<file path="src/rtl/irq_ctrl_pkg.sv">
// Shared constants for the interrupt controller: register map, FSM encoding
// and the CTRL register bit layout.
package irq_ctrl_pkg;

  localparam logic [1:0] ADDR_MASK = 2'd0;
  localparam logic [1:0] ADDR_PEND = 2'd1;
  localparam logic [1:0] ADDR_CTRL = 2'd2;
  localparam logic [1:0] ADDR_STAT = 2'd3;

  localparam int CTRL_GEN_BIT = 0;

  typedef enum logic [1:0] {
    IDLE = 2'd0,
    REQ  = 2'd1,
    SVC  = 2'd2
  } state_t;

endpackage

</file>
<file path="src/rtl/irq_prio_enc.sv">
// Fixed-priority encoder: reports the lowest set index of req (bit 0 wins)
// and whether any bit is set.
module irq_prio_enc #(
  parameter int NSRC = 4,
  parameter int VW   = 2
) (
  input  logic [NSRC-1:0] req,
  output logic [VW-1:0]   idx,
  output logic            any
);

  // Scan from the top down so the lowest set index is the last one written.
  always_comb begin
    idx = {VW{1'b0}};
    for (int i = NSRC - 1; i >= 0; i--) begin
      idx = req[i] ? VW'(i) : idx;
    end
  end

  assign any = |req;

endmodule

</file>
<file path="src/rtl/irq_ctrl.sv">
// Interrupt controller: rising-edge latching into PENDING, mask and global
// enable, fixed priority, and an irq/ack/eoi handshake towards the CPU.
module irq_ctrl
  import irq_ctrl_pkg::*;
#(
  parameter int NSRC = 4,
  parameter int DW   = 16,
  parameter int VW   = 2
) (
  input  logic            clk,
  input  logic            rst_n,
  input  logic            cs,
  input  logic            wr,
  input  logic            rd,
  input  logic [1:0]      addr,
  input  logic [DW-1:0]   datain,
  output logic [DW-1:0]   dataout,
  input  logic [NSRC-1:0] src,
  output logic            irq,
  output logic [VW-1:0]   vector,
  input  logic            irq_ack,
  input  logic            eoi
);

  logic [NSRC-1:0] src_q_r;
  logic [NSRC-1:0] pending_r;
  logic [NSRC-1:0] mask_r;
  logic            gen_r;
  state_t          state_r;
  logic            irq_r;
  logic [VW-1:0]   vector_r;
  logic [DW-1:0]   dataout_r;

  logic [NSRC-1:0] edge_s;
  logic [NSRC-1:0] w1c_s;
  logic [NSRC-1:0] ack_clr_s;
  logic [NSRC-1:0] pending_nxt_s;
  logic [NSRC-1:0] req_s;
  logic [VW-1:0]   win_idx_s;
  logic            win_any_s;
  logic            wr_en_s;
  logic            rd_en_s;
  logic            ack_s;
  logic            still_req_s;
  logic [DW-1:0]   rd_data_s;
  logic            unused_s;

  assign wr_en_s     = cs & wr;
  assign rd_en_s     = cs & rd;
  assign edge_s      = src & ~src_q_r;
  assign ack_s       = (state_r == REQ) & irq_ack;
  assign req_s       = gen_r ? (pending_r & mask_r) : {NSRC{1'b0}};
  assign still_req_s = pending_r[vector_r] & mask_r[vector_r] & gen_r;
  assign unused_s    = ^datain;

  irq_prio_enc #(
    .NSRC (NSRC),
    .VW   (VW)
  ) u_prio (
    .req (req_s),
    .idx (win_idx_s),
    .any (win_any_s)
  );

  // Write-1-to-clear mask from the bus.
  always_comb begin
    w1c_s = {NSRC{1'b0}};
    if (wr_en_s && (addr == ADDR_PEND)) begin
      w1c_s = datain[NSRC-1:0];
    end else begin
      w1c_s = {NSRC{1'b0}};
    end
  end

  // Clear of the serviced source when the CPU acknowledges.
  always_comb begin
    ack_clr_s = {NSRC{1'b0}};
    if (ack_s) begin
      ack_clr_s[vector_r] = 1'b1;
    end else begin
      ack_clr_s = {NSRC{1'b0}};
    end
  end

  // A new edge wins over a clear of the same bit in the same cycle.
  assign pending_nxt_s = (pending_r & ~(w1c_s | ack_clr_s)) | edge_s;

  // Read data mux; bits outside each field read as zero.
  always_comb begin
    rd_data_s = {DW{1'b0}};
    case (addr)
      ADDR_MASK: rd_data_s[NSRC-1:0]   = mask_r;
      ADDR_PEND: rd_data_s[NSRC-1:0]   = pending_r;
      ADDR_CTRL: rd_data_s[CTRL_GEN_BIT] = gen_r;
      ADDR_STAT: rd_data_s[VW+1:0]     = {state_r, vector_r};
      default:   rd_data_s = {DW{1'b0}};
    endcase
  end

  // Edge detector, pending, configuration registers and read data.
  always_ff @(posedge clk) begin
    if (!rst_n) begin
      src_q_r   <= src;
      pending_r <= {NSRC{1'b0}};
      mask_r    <= {NSRC{1'b0}};
      gen_r     <= 1'b0;
      dataout_r <= {DW{1'b0}};
    end else begin
      src_q_r   <= src;
      pending_r <= pending_nxt_s;
      if (wr_en_s && (addr == ADDR_MASK)) begin
        mask_r <= datain[NSRC-1:0];
      end else begin
        mask_r <= mask_r;
      end
      if (wr_en_s && (addr == ADDR_CTRL)) begin
        gen_r <= datain[CTRL_GEN_BIT];
      end else begin
        gen_r <= gen_r;
      end
      if (rd_en_s) begin
        dataout_r <= rd_data_s;
      end else begin
        dataout_r <= dataout_r;
      end
    end
  end

  // CPU handshake FSM; vector is frozen from grant until the next grant.
  always_ff @(posedge clk) begin
    if (!rst_n) begin
      state_r  <= IDLE;
      irq_r    <= 1'b0;
      vector_r <= {VW{1'b0}};
    end else begin
      case (state_r)
        IDLE: begin
          if (win_any_s) begin
            state_r  <= REQ;
            irq_r    <= 1'b1;
            vector_r <= win_idx_s;
          end else begin
            state_r  <= IDLE;
            irq_r    <= 1'b0;
          end
        end
        REQ: begin
          if (irq_ack) begin
            state_r <= SVC;
            irq_r   <= 1'b0;
          end else if (!still_req_s) begin
            state_r <= IDLE;
            irq_r   <= 1'b0;
          end else begin
            state_r <= REQ;
            irq_r   <= 1'b1;
          end
        end
        SVC: begin
          irq_r <= 1'b0;
          if (eoi) begin
            state_r <= IDLE;
          end else begin
            state_r <= SVC;
          end
        end
        default: begin
          state_r <= IDLE;
          irq_r   <= 1'b0;
        end
      endcase
    end
  end

  assign dataout = dataout_r;
  assign irq     = irq_r;
  assign vector  = vector_r;

endmodule

</file>
<file path="config.mk">
export PLATFORM = ihp-sg13g2
export DESIGN_NAME = irq_ctrl
export DESIGN_NICKNAME = d
export VERILOG_FILES = /design/src/rtl/irq_ctrl_pkg.sv /design/src/rtl/irq_prio_enc.sv /design/src/rtl/irq_ctrl.sv
export SDC_FILE = /design/constraint.sdc
export NUM_CORES = 1
export LEC_CHECK = 0
export BUFFER_PORTS_ARGS = -buffer_cell sg13g2_buf_1
export CORE_MARGIN = 24
export CORE_UTILIZATION = 45
export DETAILED_ROUTE_END_ITERATION = 6
export HOLD_SLACK_MARGIN = 0.08
export MAX_ROUTING_LAYER = Metal4
export PLACE_DENSITY = 0.73
export SLEW_MARGIN = 20
export SYNTH_ARGS = -nofsm -noshare
export SYNTH_HDL_FRONTEND = slang
export SYNTH_HIERARCHICAL = 1
export SYNTH_SLANG_ARGS = --single-unit
</file>
<file path="constraint.sdc">
create_clock -name clk -period 1.32 [get_ports clk]
set_input_delay 0.132 -clock clk [delete_from_list [all_inputs] [get_ports clk]]
set_output_delay 0.132 -clock clk [all_outputs]
set_load 0.05 [all_outputs]
</file>
<file path="ihp-sg13g2_excerpts/config.mk">
# From ihp-sg13g2/config.mk (excerpt)
# A value set with ?= is a default, which the design's own settings replace.
export DONT_USE_CELLS += \
sg13g2_lgcp_1 \
sg13g2_sighold \
sg13g2_slgcp_1 \
sg13g2_dfrbp_2
export MIN_ROUTING_LAYER    ?= Metal2
export MAX_ROUTING_LAYER    ?= Metal5
</file>
<file path="ihp-sg13g2_excerpts/tech.lef">
# From ihp-sg13g2/lef/sg13g2_tech.lef (excerpt)
LAYER Metal1
  TYPE ROUTING ;
  DIRECTION HORIZONTAL ;
  PITCH 0.42 ;
  WIDTH 0.16 ;
END Metal1
LAYER Metal2
  TYPE ROUTING ;
  DIRECTION VERTICAL ;
  PITCH 0.48 ;
  WIDTH 0.20 ;
END Metal2
LAYER Metal3
  TYPE ROUTING ;
  DIRECTION HORIZONTAL ;
  PITCH 0.42 ;
  WIDTH 0.20 ;
END Metal3
LAYER Metal4
  TYPE ROUTING ;
  DIRECTION VERTICAL ;
  PITCH 0.48 ;
  WIDTH 0.20 ;
END Metal4
LAYER Metal5
  TYPE ROUTING ;
  DIRECTION HORIZONTAL ;
  PITCH 0.42 ;
  WIDTH 0.20 ;
END Metal5
# From ihp-sg13g2/lef/sg13g2_stdcell.lef (excerpt)
SITE CoreSite
  CLASS CORE ;
  SIZE 0.48 BY 3.78 ;
END CoreSite
</file>
<file path="ihp-sg13g2_excerpts/setRC.tcl">
# From ihp-sg13g2/setRC.tcl (excerpt)
# Resistance in kohm and capacitance in pF, per um of wire. Final timing uses extracted values instead.
set_layer_rc -layer Metal2 -resistance 2.53519E-03 -capacitance 1.69121E-04
set_layer_rc -layer Metal3 -resistance 1.54329E-03 -capacitance 1.82832E-04
set_layer_rc -layer Metal4 -resistance 6.31424E-04 -capacitance 1.66454E-04
set_layer_rc -layer Metal5 -resistance 6.84051E-04 -capacitance 8.57431E-05
set_wire_rc -signal -resistance 2.07259E-03 -capacitance 1.73072E-04
set_wire_rc -clock -resistance 2.48603E-03 -capacitance 1.44812E-04
</file>
<file path="ihp-sg13g2_excerpts/cells.lib">
/* An excerpt, not the whole library; the values are those that the flow read. It holds, for a
   selection of cell families, the type with the most instances after synthesis of run 1. It also
   covers part of the worst setup path after layout of run 1. Some of that path's arcs have their
   delay table, in full. Further tables are examples, with their first few index points only. Other
   cells, attributes and tables are omitted. */
/* ihp-sg13g2/lib/sg13g2_stdcell_typ_1p20V_25C.lib */
library (sg13g2_stdcell_typ_1p20V_25C) {
  delay_model : table_lookup;
  capacitive_load_unit (1,pf);
  leakage_power_unit : "1pW";
  time_unit : "1ns";
  voltage_unit : "1V";
  input_threshold_pct_fall : 50;
  input_threshold_pct_rise : 50;
  nom_temperature : 25;
  nom_voltage : 1.2;
  output_threshold_pct_fall : 50;
  output_threshold_pct_rise : 50;
  slew_lower_threshold_pct_fall : 20;
  slew_lower_threshold_pct_rise : 20;
  slew_upper_threshold_pct_fall : 80;
  slew_upper_threshold_pct_rise : 80;
  operating_conditions (sg13g2_stdcell_typ_1p20V_25C) {
    process : 1;
    temperature : 25;
    voltage : 1.2;
  }
  power_lut_template (POWER_7x7ds1) {
    variable_1 : input_transition_time;
    variable_2 : total_output_net_capacitance;
  }
  lu_table_template (TIMING_DELAY_7x7ds1) {
    variable_1 : input_net_transition;
    variable_2 : total_output_net_capacitance;
  }
  power_lut_template (passive_POWER_7x1ds1) {
    variable_1 : input_transition_time;
  }
  cell (sg13g2_and2_1) {
    area : 9.072;
    cell_leakage_power : 137.61;
    pin (X) {
      direction : "output";
      function : "(A*B)";
    }
    pin (A) {
      direction : "input";
      capacitance : 0.00254256;
    }
    pin (B) {
      direction : "input";
      capacitance : 0.00253612;
    }
  }
  cell (sg13g2_buf_1) {
    area : 7.2576;
    cell_leakage_power : 110.317;
    pin (X) {
      direction : "output";
      function : "A";
    }
    pin (A) {
      direction : "input";
      capacitance : 0.00226339;
    }
  }
  cell (sg13g2_dfrbpq_1) {
    area : 48.9888;
    cell_leakage_power : 510.516;
    pin (Q) {
      direction : "output";
      function : "IQ";
    }
    pin (CLK) {
      direction : "input";
      capacitance : 0.00276968;
      internal_power () {
        rise_power (passive_POWER_7x1ds1) {
          index_1 ("0.0186, 0.0966");
          values ( \
            "0.0110468, 0.0106605" \
          );
        }
      }
    }
    pin (D) {
      direction : "input";
      capacitance : 0.00141962;
    }
    pin (RESET_B) {
      direction : "input";
      capacitance : 0.00508666;
    }
    ff (IQ,IQN) {
      clear : "RESET_B'";
      clocked_on : "CLK";
      next_state : "D";
    }
  }
  cell (sg13g2_nand3b_1) {
    area : 12.7008;
    pin (Y) {
      direction : "output";
      function : "!(!A_N*B*C)";
      timing () {
        related_pin : "C";
        timing_sense : negative_unate;
        timing_type : combinational;
        cell_rise (TIMING_DELAY_7x7ds1) {
          index_1 ("0.0186, 0.0966, 0.174, 0.3294, 0.6408, 1.263, 2.5074");
          index_2 ("0.001, 0.0234, 0.039, 0.0648, 0.108, 0.18, 0.3");
          values ( \
            "0.0315096, 0.0961214, 0.139659, 0.211355, 0.330994, 0.530291, 0.861954", \
            "0.0621269, 0.139847, 0.18431, 0.256023, 0.375759, 0.575435, 0.906548", \
            "0.0798479, 0.175476, 0.224255, 0.298282, 0.418232, 0.617284, 0.949049", \
            "0.103538, 0.231987, 0.292106, 0.377111, 0.504108, 0.705561, 1.03732", \
            "0.134111, 0.314845, 0.395351, 0.505231, 0.657139, 0.876721, 1.21638", \
            "0.169325, 0.422866, 0.53763, 0.686415, 0.888048, 1.15876, 1.54254", \
            "0.205154, 0.556267, 0.720519, 0.935841, 1.21424, 1.58237, 2.07152" \
          );
        }
      }
    }
    pin (A_N) {
      direction : "input";
      capacitance : 0.00222256;
    }
    pin (B) {
      direction : "input";
      capacitance : 0.00297309;
    }
    pin (C) {
      direction : "input";
      capacitance : 0.00298984;
    }
  }
  cell (sg13g2_nor2_1) {
    area : 7.2576;
    pin (Y) {
      direction : "output";
      function : "!(A+B)";
      timing () {
        related_pin : "B";
        timing_sense : negative_unate;
        timing_type : combinational;
        cell_rise (TIMING_DELAY_7x7ds1) {
          index_1 ("0.0186, 0.0966, 0.174, 0.3294, 0.6408, 1.263, 2.5074");
          index_2 ("0.001, 0.0234, 0.039, 0.0648, 0.108, 0.18, 0.3");
          values ( \
            "0.0354437, 0.167884, 0.257977, 0.406183, 0.654438, 1.06774, 1.75696", \
            "0.0583183, 0.203188, 0.293381, 0.442158, 0.690831, 1.10461, 1.79402", \
            "0.0706742, 0.236449, 0.327929, 0.476635, 0.725244, 1.14, 1.82824", \
            "0.0875366, 0.294866, 0.395804, 0.54924, 0.798443, 1.21217, 1.90141", \
            "0.110238, 0.382659, 0.507416, 0.682432, 0.944948, 1.36212, 2.05097", \
            "0.139966, 0.503209, 0.664244, 0.885028, 1.19355, 1.64636, 2.34522", \
            "0.178398, 0.659607, 0.878351, 1.16965, 1.5666, 2.11326, 2.89652" \
          );
        }
      }
    }
    pin (A) {
      direction : "input";
      capacitance : 0.00304068;
    }
    pin (B) {
      direction : "input";
      capacitance : 0.00291906;
    }
  }
  cell (sg13g2_o21ai_1) {
    area : 9.072;
    cell_leakage_power : 126.64;
    pin (Y) {
      direction : "output";
      function : "!((A1+A2)*B1)";
      internal_power () {
        related_pin : "B1";
        rise_power (POWER_7x7ds1) {
          index_1 ("0.0186, 0.0966");
          index_2 ("0.001, 0.0234");
          values ( \
            "0.00172614, 0.00224959", \
            "0.00156982, 0.00200902" \
          );
        }
      }
    }
    pin (A1) {
      direction : "input";
      capacitance : 0.00337155;
    }
    pin (A2) {
      direction : "input";
      capacitance : 0.0033406;
    }
    pin (B1) {
      direction : "input";
      capacitance : 0.00320963;
    }
  }
}
</file>
=== Yosys cells after proc, flatten, opt, wreduce, memory -nomap -nowiden ===
Cells that the tools add are included.

* Bits in registers: 22
* Bits in latches: 0
* Bits in writable memories: 0
* Bits in read-only memories: 0
* Input port bits: 29
* Output and inout port bits: 19
* Logic and storage cells: 59
* Memories kept: 0

* Add/sub/neg operators: 0
* Multiply operators: 0
* Div/mod/pow operators: 0
* Magnitude comparators: 2
* Equality and inequality tests: 5
* Shift-type cells: 0
* Muxes and demuxes: 24
* Bitwise gates (word level): 12
* Reduce and logical (&&, ||, !) cells: 8

{| class="wikitable"
|+ Operators with widths
! operator !! number
|-
| 4-bit AND || 3
|-
| 2-bit 2-to-1 mux || 6
|-
| 4-bit 2-to-1 mux || 3
|-
| 3-bit case mux with 3 select lines || 1
|-
| 1-bit 2-to-1 mux || 8
|-
| 4-bit NOT || 2
|-
| 4-bit OR || 2
|-
| 2-bit equality test (second input constant) || 3
|-
| 2-bit case mux with 3 select lines || 1
|-
| 1-bit AND || 5
|-
| 1-bit binary-select mux with 2-bit select || 2
|-
| 2-bit by 1-bit equality test with 1-bit output (second input constant) || 2
|-
| 1-bit logical AND || 4
|-
| 2-bit zero test || 2
|-
| 1-bit case mux with 4 select lines || 1
|-
| 4-bit OR reduction || 1
|-
| 2-bit by 3-bit < comparator with 1-bit output (second input constant) || 1
|-
| 1-bit demux with 2-bit select || 1
|-
| 2-bit by 1-bit >= comparator with 1-bit output (second input constant) || 1
|-
| 1-bit case mux with 2 select lines || 1
|-
| 2-bit AND reduction || 1
|}

=== Depth between registers and ports, before layout ===
Gate-level depths: netlist of run 1.

* Word-level depth: 9
* Depth in mapped cells: 7
* Depth with buffers taken out: 7

=== Modules after synthesis ===
Netlist of run 1, hierarchy kept.

{| class="wikitable"
|+ By module, submodules not included
! module !! instances !! cells an instance !! area an instance (um^2) !! seq. area each (um^2)
|-
| irq_ctrl || 1 || 122 || 2,188.1 || 1,077.8
|-
| irq_prio_enc || 1 || 6 || 61.7 || 0.0
|}

=== Worst setup path before layout of run 1 ===
No wires, ideal clock.

* Kind: register to register
* Start point: register vector_r[0], in the netlist vector[0]
* End point: register irq_r, in the netlist irq
* Setup time: 116 ps
* Arrival: 869 ps
* Data required time: 1,204 ps
* Path slack: 335 ps
* Cell stages (with the launch flop): 4
* Path buffers: 0
* Period minus slack after synthesis: 985 ps
* Cell sequence: dfrbpq_1 -> mux4_1 -> o21ai_1 -> and2_1

* Longest elaborated chain between the ends: 7
* Elaborated cells between the ends (all ways): 9
* Those cells by class: mux (7); bitwise (2)

{| class="wikitable"
|+ RTL lines
! what !! RTL line !! RTL
|-
| start, declared || irq_ctrl.sv:31 || <nowiki>logic [VW-1:0] vector_r;</nowiki>
|-
| start signal, assigned || irq_ctrl.sv:134 || <nowiki>vector_r <= {VW{1'b0}};</nowiki>
|-
| start signal, assigned || irq_ctrl.sv:141 || <nowiki>vector_r <= win_idx_s;</nowiki>
|-
| 1-bit binary-select mux with 2-bit select || irq_ctrl.sv:53 || <nowiki>assign still_req_s = pending_r[vector_r] & mask_r[vector_r] & gen_r;</nowiki>
|-
| 1-bit 2-to-1 mux (implied by the code) || irq_ctrl.sv:53 ||
|-
| 1-bit AND * (2 in a row) || irq_ctrl.sv:53 ||
|-
| 1-bit 2-to-1 mux * || irq_ctrl.sv:151 || <nowiki>end else if (!still_req_s) begin</nowiki>
|-
| 1-bit 2-to-1 mux * || irq_ctrl.sv:148 || <nowiki>if (irq_ack) begin</nowiki>
|-
| 1-bit case mux with 2 select lines * || irq_ctrl.sv:136 || <nowiki>case (state_r)</nowiki>
|-
| end signal, assigned || irq_ctrl.sv:140 || <nowiki>irq_r <= 1'b1;</nowiki>
|-
| end signal, assigned || irq_ctrl.sv:150 || <nowiki>irq_r <= 1'b0;</nowiki>
|-
| end signal, assigned || irq_ctrl.sv:153 || <nowiki>irq_r <= 1'b0;</nowiki>
|-
| end, declared || irq_ctrl.sv:30 || <nowiki>logic irq_r;</nowiki>
|}

Mark *: on every way between the ends. The rest lies on a longest branch, timed or not. The select of a mux whose other input is x is not followed.
A chain may end at the register's enable or synchronous reset.

=== Worst setup path in the final report of run 1 ===
* Start point: register gen_r
* End point: register vector_r[1], in the netlist vector[1]

* Elaborated cells between the ends (all ways): 7
* Those cells by class: mux (5); reduce/logical (2)

{| class="wikitable"
|+ RTL lines
! what !! RTL line !! RTL
|-
| start, declared || irq_ctrl.sv:28 || <nowiki>logic gen_r;</nowiki>
|-
| start signal, assigned || irq_ctrl.sv:117 || <nowiki>gen_r <= datain[CTRL_GEN_BIT];</nowiki>
|-
| start signal, assigned || irq_ctrl.sv:119 || <nowiki>gen_r <= gen_r;</nowiki>
|-
| 4-bit 2-to-1 mux || irq_ctrl.sv:52 || <nowiki>assign req_s = gen_r ? (pending_r & mask_r) : {NSRC{1'b0}};</nowiki>
|-
| named net req_s[3] || irq_ctrl.sv:38 || <nowiki>logic [NSRC-1:0] req_s;</nowiki>
|-
| 4-bit OR reduction || irq_prio_enc.sv:20 || <nowiki>assign any = |req;</nowiki>
|-
| named net win_any_s || irq_ctrl.sv:40 || <nowiki>logic win_any_s;</nowiki>
|-
| 2-bit AND reduction (no line) || - ||
|}

The timed path passes the listed nets, and every way through them passes these cells.

=== Use of the excerpt's cells after synthesis of run 1 ===
{| class="wikitable"
|+ Cells by type
! cell !! number !! area (um^2)
|-
| dfrbpq_1 || 22 || 1,077.8
|-
| o21ai_1 || 18 || 163.3
|-
| buf_1 || 15 || 108.9
|-
| and2_1 || 11 || 99.8
|-
| nand3b_1 || 7 || 88.9
|-
| nor2_1 || 2 || 14.5
|-
| other types (22) || 53 || 696.6
|-
| total || 128 || 2,249.7
|}

=== Slew, load and delay along the final worst setup path of run 1 ===
Extracted parasitics: loads include the wires, and delays are computed at the effective capacitance, not at the whole load.

* Kind: register to register
* Clock arrival at the launching flip-flop: 0.1925 ns

{| class="wikitable"
|+ Arc by arc
! cell !! arc !! edge in and out !! input wire delay (ns) !! input transition (ns) !! load (pF) !! arc delay (ns) !! output arrival (ns)
|-
| dfrbpq_1 || CLK -> Q || rise -> rise || 0.0000 || 0.0445 || 0.0362 || 0.2693 || 0.4617
|-
| and3_1 || A -> X || rise -> rise || 0.0010 || 0.1520 || 0.0124 || 0.1773 || 0.6400
|-
| nor2_2 || A -> Y || rise -> fall || 0.0001 || 0.0683 || 0.0088 || 0.0526 || 0.6928
|-
| nand3b_1 || C -> Y || fall -> rise || 0.0001 || 0.0332 || 0.0038 || 0.0457 || 0.7386
|-
| nand2b_1 || B -> Y || rise -> fall || 0.0000 || 0.0388 || 0.0081 || 0.0747 || 0.8133
|-
| nor2_1 || B -> Y || fall -> rise || 0.0000 || 0.0600 || 0.0136 || 0.1257 || 0.9390
|-
| mux2_1 || S -> X || rise -> fall || 0.0002 || 0.1303 || 0.0050 || 0.1930 || 1.1321
|-
| and2_1 || B -> X || fall -> fall || 0.0001 || 0.0424 || 0.0016 || 0.0739 || 1.2060
|}

* Arrival: 1.2060 ns
* Data required time: 1.4020 ns
* Path slack: 0.1959 ns

==> impl_metrics.yaml, run 1 <==
floorplanning:
  tap_cells: 0
  core_mm2: 0.00480
  dieArea_mm2: 0.0141
  ios: 48
  die-width_um: 119
  rows: 18
  start_util_pct: 46.9
  die_h_um: 119
finish:
  stdcell_area_mm2: 0.00263
  diodes: 0
  layout.nets: 208
  drive_gt1_share_pct: 6.70
  syn_to_final_growth_pct: 17.1
synth:
  ys_top_cells_by_area: "dfrbpq_1, o21ai_1, mux2_1"
  synth.cell_area_mm2: 0.00225
  synth_top_area_cell: "dfrbpq_1"
  synth_commonest_cells: "dfrbpq_1, o21ai_1, buf_1, and2_1"
  ys.flop_type: "dfrbpq_1"
  ys_ff_latch: 22
  ys_seq_area_share_pct: 47.9
  synth_most_common_cell: "dfrbpq_1"
  synth.avg_cell_area_um2: 17.6
  synth_top_area_share_pct: 47.9
  yosysUniqueCellTypes: 28
  ys_warn_count: 4
  synth_cells: 128
sta:
  slew_viol_final: 0
  finClkSkew_ps: 3.91
  hold_viol_final: 0
  layout_worst_path_cycle_share_pct: 85.2
  fin_crit_ps: 1120
  clock.fmax_mhz: 890
  fanout_violations: 0
  rsz0062_at_grt: "no"
  setup_slack_ps: 196
  slew_headroom_pct: 88.7
  finalSetupTns_ps: 0
  setup_viol: 0
  worstMarginPinSlew_ps: 284
placement:
  gp_congestion: 0.706
  portBuffers: 23
  place_area_mm2: 0.00249
  place_hpwl_um: 3410
  dp_slack_ps: 214
clock_network:
  cts_buffers: 5
  cts_tree: "done"
  ctsHoldBuffers: 4
  cts_resized: 0
  cts_sinks: 22
  ctsLongestPathBuffers: 2
  cts-htree-levels: 2
  cts.clk_slew.worst_paths_ps: 40
  clockRootBuffer: "buf_4"
  clk-insertion-delay-late_ps: 190
  cts_setup_buffers: 0
worst_setup_path:
  path_max_fanout: 7
  path_delay_family: "simple AND/OR/NAND/NOR gates"
  arrival_ps: 1210
  crit_buf_inv: 0
  setup.worst_path.start_class: "flip-flop"
  r2r_slack_ps: 200
  cp.required_ps: 1400
  crit_chain: "and3_1, nor2_2, nand3b_1, nand2b_1, nor2_1, mux2_1, and2_1"
  slowest_delay_ps: 270
  endpoint_kind: "flip-flop"
  crit_slowest_cell: "dfrbpq_1"
  setup.worst_path.class: "flip-flop to flip-flop"
route:
  drtIter0Drc: 52
  viasPerCell: 5.33
  wl_metal2_um: 2140
  vias: 954
  route.detailed.drc: 0
  top_layer_used: "Metal4"
  firstDrtPassIters: 4
  routed-wl-metal4_um: 85
  routed_wirelength_um: 4290
  dr_wl_metal3_um: 2060
  wire_per_inst_um: 24.0
  postRouteAntennaNets: 0
grt:
  gr-total-overflow: 0
  grt_pass1_vias: 1034
  antenna_found_initial: 0
  globalRouteTotalUtil_pct: 6.49
  grt_max_degree: 9
  grt_pass1_wl_um: 6940
run_status:
  status: "finished, final reports clean"
power_and_ir_drop:
  power.density_mw_per_mm2: 515
  p_leak_nw: 146
  irDropWorstVdd_v: 0.00351
  p_total_mw: 1.36
min_path:
  hold_path_class: "primary input to flip-flop"
flow_run:
  drv_cap: 0
==> stage by stage <==
stage / util [%] / std cells / hold WS [ps]
6_report: 54.9 / 179 / 157
5_1_grt: 54.9 / 179 / 161
3_5_place_dp: 51.8 / 168 / 236
2_1_floorplan: - / 160 / 164
3_3_place_gp: 51.8 / 168 / 232
4_1_cts: 54.9 / 179 / 149
==> cells in the final DEF, fill, tap and decap left out, types with 2 or more instances in the layout <==
cell	instances
nor3_1	2
nor2_1	2
nand2b_1	5
o21ai_1	18
and2_1	11
and3_1	4
nand2_1	7
dlygate4sd3_1	4
mux2_1	7
tiehi	22
dfrbpq_1	22
buf_1	25
mux4_1	2
a22oi_1	3
tielo	12
inv_1	7
mux2_2	3
a21oi_1	3
nand3b_1	7
buf_4	5
==> state kept, by name, indices dropped and copies added (netlist names) <==
name and cells:
dataout 4, mask_r 4, pending_r 4, src_q_r 4, state_r 2, vector 2, gen_r 1, irq 1
==> worst min-delay path, cell delays in order <==
cell	delay [ps]
buf_1	50
o21ai_1	60
and2_1	70
==> cell type report <==
type	instances	area [µm²]
clock inverter	2	10.9
tie	34	247
sequential	22	1080
timing repair buffer	29	247
fill	272	2170
inverter	6	45.4
multi-input combinational	81	934
clock buffer	5	72.6
==> path summary, 6_finish.rpt <==
kind | from | endpoint | cells past startpoint
setup / recovery | gen_r | vector[1] | 7
hold / removal | eoi | state_r[1] | 3
setup reg to reg | gen_r | vector[1] | 7
hold reg to reg | dataout[0] | dataout[0] | 2
==> logic make-up (layout without fill, tap and decap cells) <==
| group | after synthesis | count (layout) | synth area share [%] |
|---|---|---|---|
| compound gates | 25 | 25 | 10.6 |
| buf+inv | 23 | 42 | 9.92 |
| flops | 22 | 22 | 47.9 |
| mux | 12 | 12 | 11.7 |
| other cells | 2 | 34 | 0.645 |
| simple gates | 44 | 44 | 19.3 |
==> where the power goes <==
part | switching, mW | internal [mW]
logic | 0.0861 | 0.0404
registers | 0.0110 | 0.923
clock network | 0.151 | 0.144
total | 0.248 | 1.11
==> routing by layer <==
| layer | GRT usage [%] | vias up |
|---|---|---|
| Metal5 | - | - |
| Metal4 | 0 | 0 |
| Metal3 | 7.71 | 14 |
| Metal2 | 11.4 | 426 |
| Metal1 | - | 514 |
No activity file was read; power rests on OpenSTA's default activity.
==> inputs of run 2 (changes only) <==
- ABC_AREA: default -> 1
==> run 2 against run 1 <==
Count of clock-buffer cells in the layout stayed put. Worst setup slack better by 9.3 ps. Highest routed layer unchanged. Synthesized cell count is 24% higher. Sequential cell count stayed put.
==> impl_metrics.yaml, run 2 <==
run_status:
  status: "finished, final reports clean"
sta:
  fanout_violations: 0
  layout_worst_path_cycle_share_pct: 84.5
  clock.fmax_mhz: 897
  slew_viol_final: 0
  setup_viol: 0
  hold_viol_final: 0
  rsz0062_at_grt: "no"
  fin_crit_ps: 1110
  finClkSkew_ps: 4.16
  finalSetupTns_ps: 0
  worstMarginPinSlew_ps: 292
  slew_headroom_pct: 88.4
route:
  dr_wl_metal3_um: 1760
  drtIter0Drc: 130
  route.detailed.drc: 0
  routed-wl-metal4_um: 151
  postRouteAntennaNets: 0
  routed_wirelength_um: 4480
  wire_per_inst_um: 20.9
  viasPerCell: 5.15
  vias: 1102
  firstDrtPassIters: 4
  wl_metal2_um: 2570
flow_run:
  drv_cap: 0
synth:
  synth.cell_area_mm2: 0.00230
  yosysUniqueCellTypes: 24
  synth_top_area_share_pct: 46.8
  ys_warn_count: 4
  ys_ff_latch: 22
  synth_top_area_cell: "dfrbpq_1"
  synth.avg_cell_area_um2: 14.5
  synth_cells: 159
  synth-xor-area-share_pct: 0
  synth_commonest_cells: "dfrbpq_1, a21oi_1, nor3_1, inv_1"
  synthMuxAreaShare_pct: 0
  synth_compound_area_share_pct: 13.1
  ys_seq_area_share_pct: 46.8
  ys.flop_type: "dfrbpq_1"
  ys_top_cells_by_area: "dfrbpq_1, a21oi_1, nor3_1"
  synth_most_common_cell: "dfrbpq_1"
  synth_comb_area_leader: "simple AND/OR/NAND/NOR gates"
  yosys.area_share.simple_pct: 26.6
floorplanning:
  start_util_pct: 47.6
  dieArea_mm2: 0.0143
  ios: 48
  die_h_um: 120
  rows: 18
  core_mm2: 0.00483
  tap_cells: 0
  die-width_um: 120
power_and_ir_drop:
  power.density_mw_per_mm2: 500
  p_total_mw: 1.37
  p_leak_nw: 137
  irDropWorstVdd_v: 0.00547
grt:
  globalRouteTotalUtil_pct: 6.64
  gr-total-overflow: 0
  grt_pass1_vias: 1154
  grt_pass1_wl_um: 7390
  antenna_found_initial: 0
  grt_max_degree: 9
worst_setup_path:
  setup.worst_path.class: "flip-flop to flip-flop"
  crit_slowest_cell: "dfrbpq_1"
  endpoint_kind: "flip-flop"
  r2r-start: "gen_r"
  path_max_fanout: 6
  slowest_delay_ps: 200
  setup.worst_path.start_class: "flip-flop"
  startpoint: "gen_r"
  crit_chain: "inv_2, nor3_1, nand3b_1, nand3_1, o21ai_1, a21oi_1"
  arrival_ps: 1180
  cp.required_ps: 1380
clock_network:
  cts-htree-levels: 2
  cts_tree: "done"
  cts.clk_slew.worst_paths_ps: 50
  cts_sinks: 22
  ctsLongestPathBuffers: 2
  cts_buffers: 5
  clk-insertion-delay-late_ps: 190
  clockRootBuffer: "buf_4"
placement:
  place_hpwl_um: 3730
  portBuffers: 23
  gp_congestion: 0.609
finish:
  layout_common_cells: "buf_1, dfrbpq_1, tiehi, a21oi_1"
  drive_gt1_share_pct: 10.3
  syn_to_final_growth_pct: 18.7
  nFillCells: 295
  fin_util_pct: 56.5
  layout.nets: 243
  final_common_cell: "buf_1"
  diodes: 0
min_path:
  hold_path_class: "primary input to flip-flop"
  min_from: "datain[0]"
## run 2: cell count changes after synthesis, sizes merged, moves of 3 or more
| cell | delta |
|---|---|
| nor2 | +9 |
| nand2 | +10 |
| inv | +15 |
| a21oi | +14 |
| nand3b | -5 |
| and2 | -11 |
| mux2 | -10 |
| o21ai | -4 |
| buf | -3 |
| and3 | -4 |
| nand3 | +8 |
| nor3 | +15 |
## run 2: metal layers
metal	share of wire, %	global-route usage (%)
Metal5	0	-
Metal3	39	6.41
Metal2	57	13.6
Metal4	3.4	0
## run 2: stage by stage
step | std cells | cell area [µm²] | hold slack (ps) | setup slack, ps
global placement | 203 | 2580 | 229 | 258
CTS | 214 | 2730 | 126 | 206
detailed placement | 203 | 2580 | 233 | 228
global route | 214 | 2730 | 141 | 84.4
finish | 214 | 2730 | 136 | 205
floorplan | 191 | 2530 | 164 | 366
## run 2: critical path: cells and delay by family, from the launching register on
family	cells	cell delay [ps]
buf+inv	1	70
flops	1	200
simple gates	3	520
compound gates	2	200
## run 2: layout make-up
cell class	count	area (µm²)	share of cell area [%]
inverter	21	156	5.71
sequential	22	1080	39.5
clock inverter	2	10.9	0.399
timing repair buffer	30	254	9.30
tie	34	247	9.04
multi-input combinational	100	913	33.4
clock buffer	5	72.6	2.66
## run 2: logic make-up (layout without fill, tap and decap cells)
kind of cell           after synthesis  after routing
and+or+nand+nor                     67             67
buffers and inverters               35             58
AOI/OAI and AO/OA                   33             33
DFF                                 22             22
other                                2             34
## run 2: path summary, 6_finish.rpt
kind                       end  cells past startpoint  slack (ps)
setup / recovery     vector[0]                      6         210
hold / removal           gen_r                      3         140
setup reg to reg     vector[0]                      6         210
hold reg to reg   pending_r[2]                      2         320
## run 2: power breakdown
group	switching, mW	total, mW	internal, mW
clock network	0.146	0.290	0.144
registers	0.00833	0.934	0.926
logic	0.103	0.141	0.0382
total	0.257	1.37	1.11
## run 2: repair_timing
action / in CTS / in global routing
hold endpoints to repair: 4 / 0
setup buffers: 0 / 0
hold buffers: 4 / 0
resized for setup: 0 / 0
==> inputs of run 3 (changes only) <==
- ABC_AREA: 1 -> 0
- PLACE_DENSITY: 0.73 -> 0.76
- clock period: 1.32 -> 1 ns (I/O delays scaled with it)
==> run 3 against run 2 <==
Count of clock-buffer cells in the layout unchanged. Combinational power up 30%. Highest routed layer unchanged. Hold slack worse by 13 ps. Via count down 9.1%. Cell count decreased by 5.1%. Routed wire length is 0.36% higher. Worst setup slack lost 210 ps. The run now ends with negative setup slack unresolved.
==> impl_metrics.yaml, run 3 (same netlist as run 1, synthesis figures left out) <==
run_status:
  status: "finished, violations left"
  violations: "negative setup slack"
clock_network:
  ctsLongestPathBuffers: 2
  cts_buffers: 5
  clk-insertion-delay-late_ps: 190
  cts-htree-levels: 2
  clockRootBuffer: "buf_4"
  cts_sinks: 22
  cts.clk_slew.worst_paths_ps: 40
  cts_tree: "done"
grt:
  globalRouteTotalUtil_pct: 6.56
  gr-total-overflow: 0
  grt_pass1_vias: 1079
  antenna_found_initial: 0
  grt_pass1_wl_um: 7160
  grt_max_degree: 9
placement:
  gp_congestion: 0.616
  dp_slack_ps: -80.8
  place_hpwl_um: 3650
  portBuffers: 23
  dp.cells: 188
worst_setup_path:
  regToRegEndpoint: "vector[0]"
  critPathMostFrequentCell: "nor2_2"
  slowest_delay_ps: 220
  crit_buf_inv: 0
  path_max_fanout: 6
  r2r-start: "gen_r"
  setup.worst_path.start_class: "flip-flop"
  r2r_slack_ps: -6
  ff2ff_path_depth: 7
  crit_slowest_cell: "dfrbpq_2"
  startpoint: "gen_r"
  path_delay_family: "simple AND/OR/NAND/NOR gates"
  cp.required_ps: 1080
  arrival_ps: 1090
  setup.worst_path.class: "flip-flop to flip-flop"
  crit_chain: "and3_1, nor2_2, nand3b_1, nand2b_1, nor2_2, mux2_1, and2_1"
  endpoint_kind: "flip-flop"
sta:
  rsz0062_at_grt: "yes"
  setup_viol: 1
  slew_headroom_pct: 88.9
  fanout_violations: 0
  hold_viol_final: 0
  finClkSkew_ps: 3.52
  setup_slack_ps: -5.85
  worstMarginPinSlew_ps: 279
  fin_crit_ps: 1010
  clock.fmax_mhz: 994
  finalSetupTns_ps: -5.85
  slew_viol_final: 0
  layout_worst_path_cycle_share_pct: 101
finish:
  fin_util_pct: 58.7
  multi_input_area_um2: 938
  layout.nets: 232
  nFillCells: 276
  final_common_cell: "buf_1"
  final_cells: 203
  seq_area_mm2: 0.00108
  diodes: 0
  syn_to_final_growth_pct: 25.2
  drive_gt1_share_pct: 7.39
  layout_common_cells: "buf_1, tiehi, dfrbpq_1, o21ai_1, tielo"
route:
  routed_wirelength_um: 4500
  wl_metal2_um: 2540
  dr_wl_metal3_um: 1920
  vias: 1002
  route.detailed.drc: 0
  postRouteAntennaNets: 0
  firstDrtPassIters: 4
  wire_per_inst_um: 22.2
  routed-wl-metal4_um: 45
  viasPerCell: 4.94
  drtIter0Drc: 79
  top_layer_used: "Metal4"
power_and_ir_drop:
  power.density_mw_per_mm2: 637
  sw_frac_of_total_pct: 18.1
  irDropWorstVdd_v: 0.00408
  clkPwrFrac_pct: 21.4
  seqPwrFrac_pct: 68.4
  combPwrFrac_pct: 10.2
  p_leak_nw: 132
  p_int_mw: 1.47
  p_sw_mw: 0.325
floorplanning:
  die_h_um: 119
  dieArea_mm2: 0.0141
  tap_cells: 0
  ios: 48
  start_util_pct: 46.9
  rows: 18
  core_mm2: 0.00480
  die-width_um: 119
min_path:
  hold_path_class: "primary input to flip-flop"
  hold_end: "state_r[1]"
  hold_path_depth: 3
  min_from: "eoi"
flow_run:
  drv_cap: 0
==> run 3: cell count changes in the layout (fill, tap and decap cells not counted), sizes merged, moves of 5 or more <==
| cell | delta |
|---|---|
| buf | +23 |
| inv | -15 |
| nor3 | -15 |
| a21oi | -14 |
| and2 | +11 |
| mux2 | +10 |
| nand2 | -10 |
| nor2 | -9 |
| nand3 | -8 |
| nand3b | +5 |
==> run 3: worst min-delay path, stage by stage <==
cell and delay (ps):
buf_1 50, o21ai_1 60, and2_1 70
==> run 3: area by class of cell <==
class,count,share of cell area [%]
multi-input cells,81,33.3
tie cells,34,8.76
clock inverters,2,0.387
flip-flops and latches,22,38.3
repair buffers,53,15.0
inverters,6,1.61
clock buffers,5,2.58
==> run 3: per-layer routing <==
layer,GRT usage [%],vias to the layer above
Metal1,-,562
Metal2,12.1,426
Metal3,7.35,14
Metal4,0,0
Metal5,-,-
==> run 3: worst max path at each step <==
stage | slack (ps) | end | depth (start not counted)
2_1_floorplan | 20 | irq | 3
3_3_place_gp | -40 | vector[0] | 7
3_5_place_dp | -80 | vector[1] | 7
4_1_cts | -10 | vector[0] | 7
5_1_grt | -80 | vector[0] | 7
6_report | -6 | vector[0] | 7
==> run 3: stage by stage <==
step / power (mW) / hold slack [ps] / cell area [µm²]
after floorplan: 1.38 / 132 / 2480
after global placement: 1.41 / 199 / 2630
after detailed placement: 1.41 / 201 / 2630
after CTS: 1.81 / 114 / 2790
after global routing: 1.88 / 125 / 2820
final: 1.79 / 123 / 2820
==> run 3: repair_timing <==
item | CTS | global route
endpoints found under the setup margin | 2 | 2
hold buffers | 4 | 0
pin swaps | 0 | 3
resized for setup | 2 | 0
hold endpoints to repair | 5 | 0
setup buffers | 1 | 3
==> run 3: power groups by stage <==
stage          logic (mW)  registers, mW  clock network, mW
2_1_floorplan       0.130           1.25                  0
6_report            0.183           1.23              0.384
3_3_place_gp        0.166           1.24                  0
4_1_cts             0.180           1.23              0.408
3_5_place_dp        0.170           1.24                  0
5_1_grt             0.201           1.23              0.449
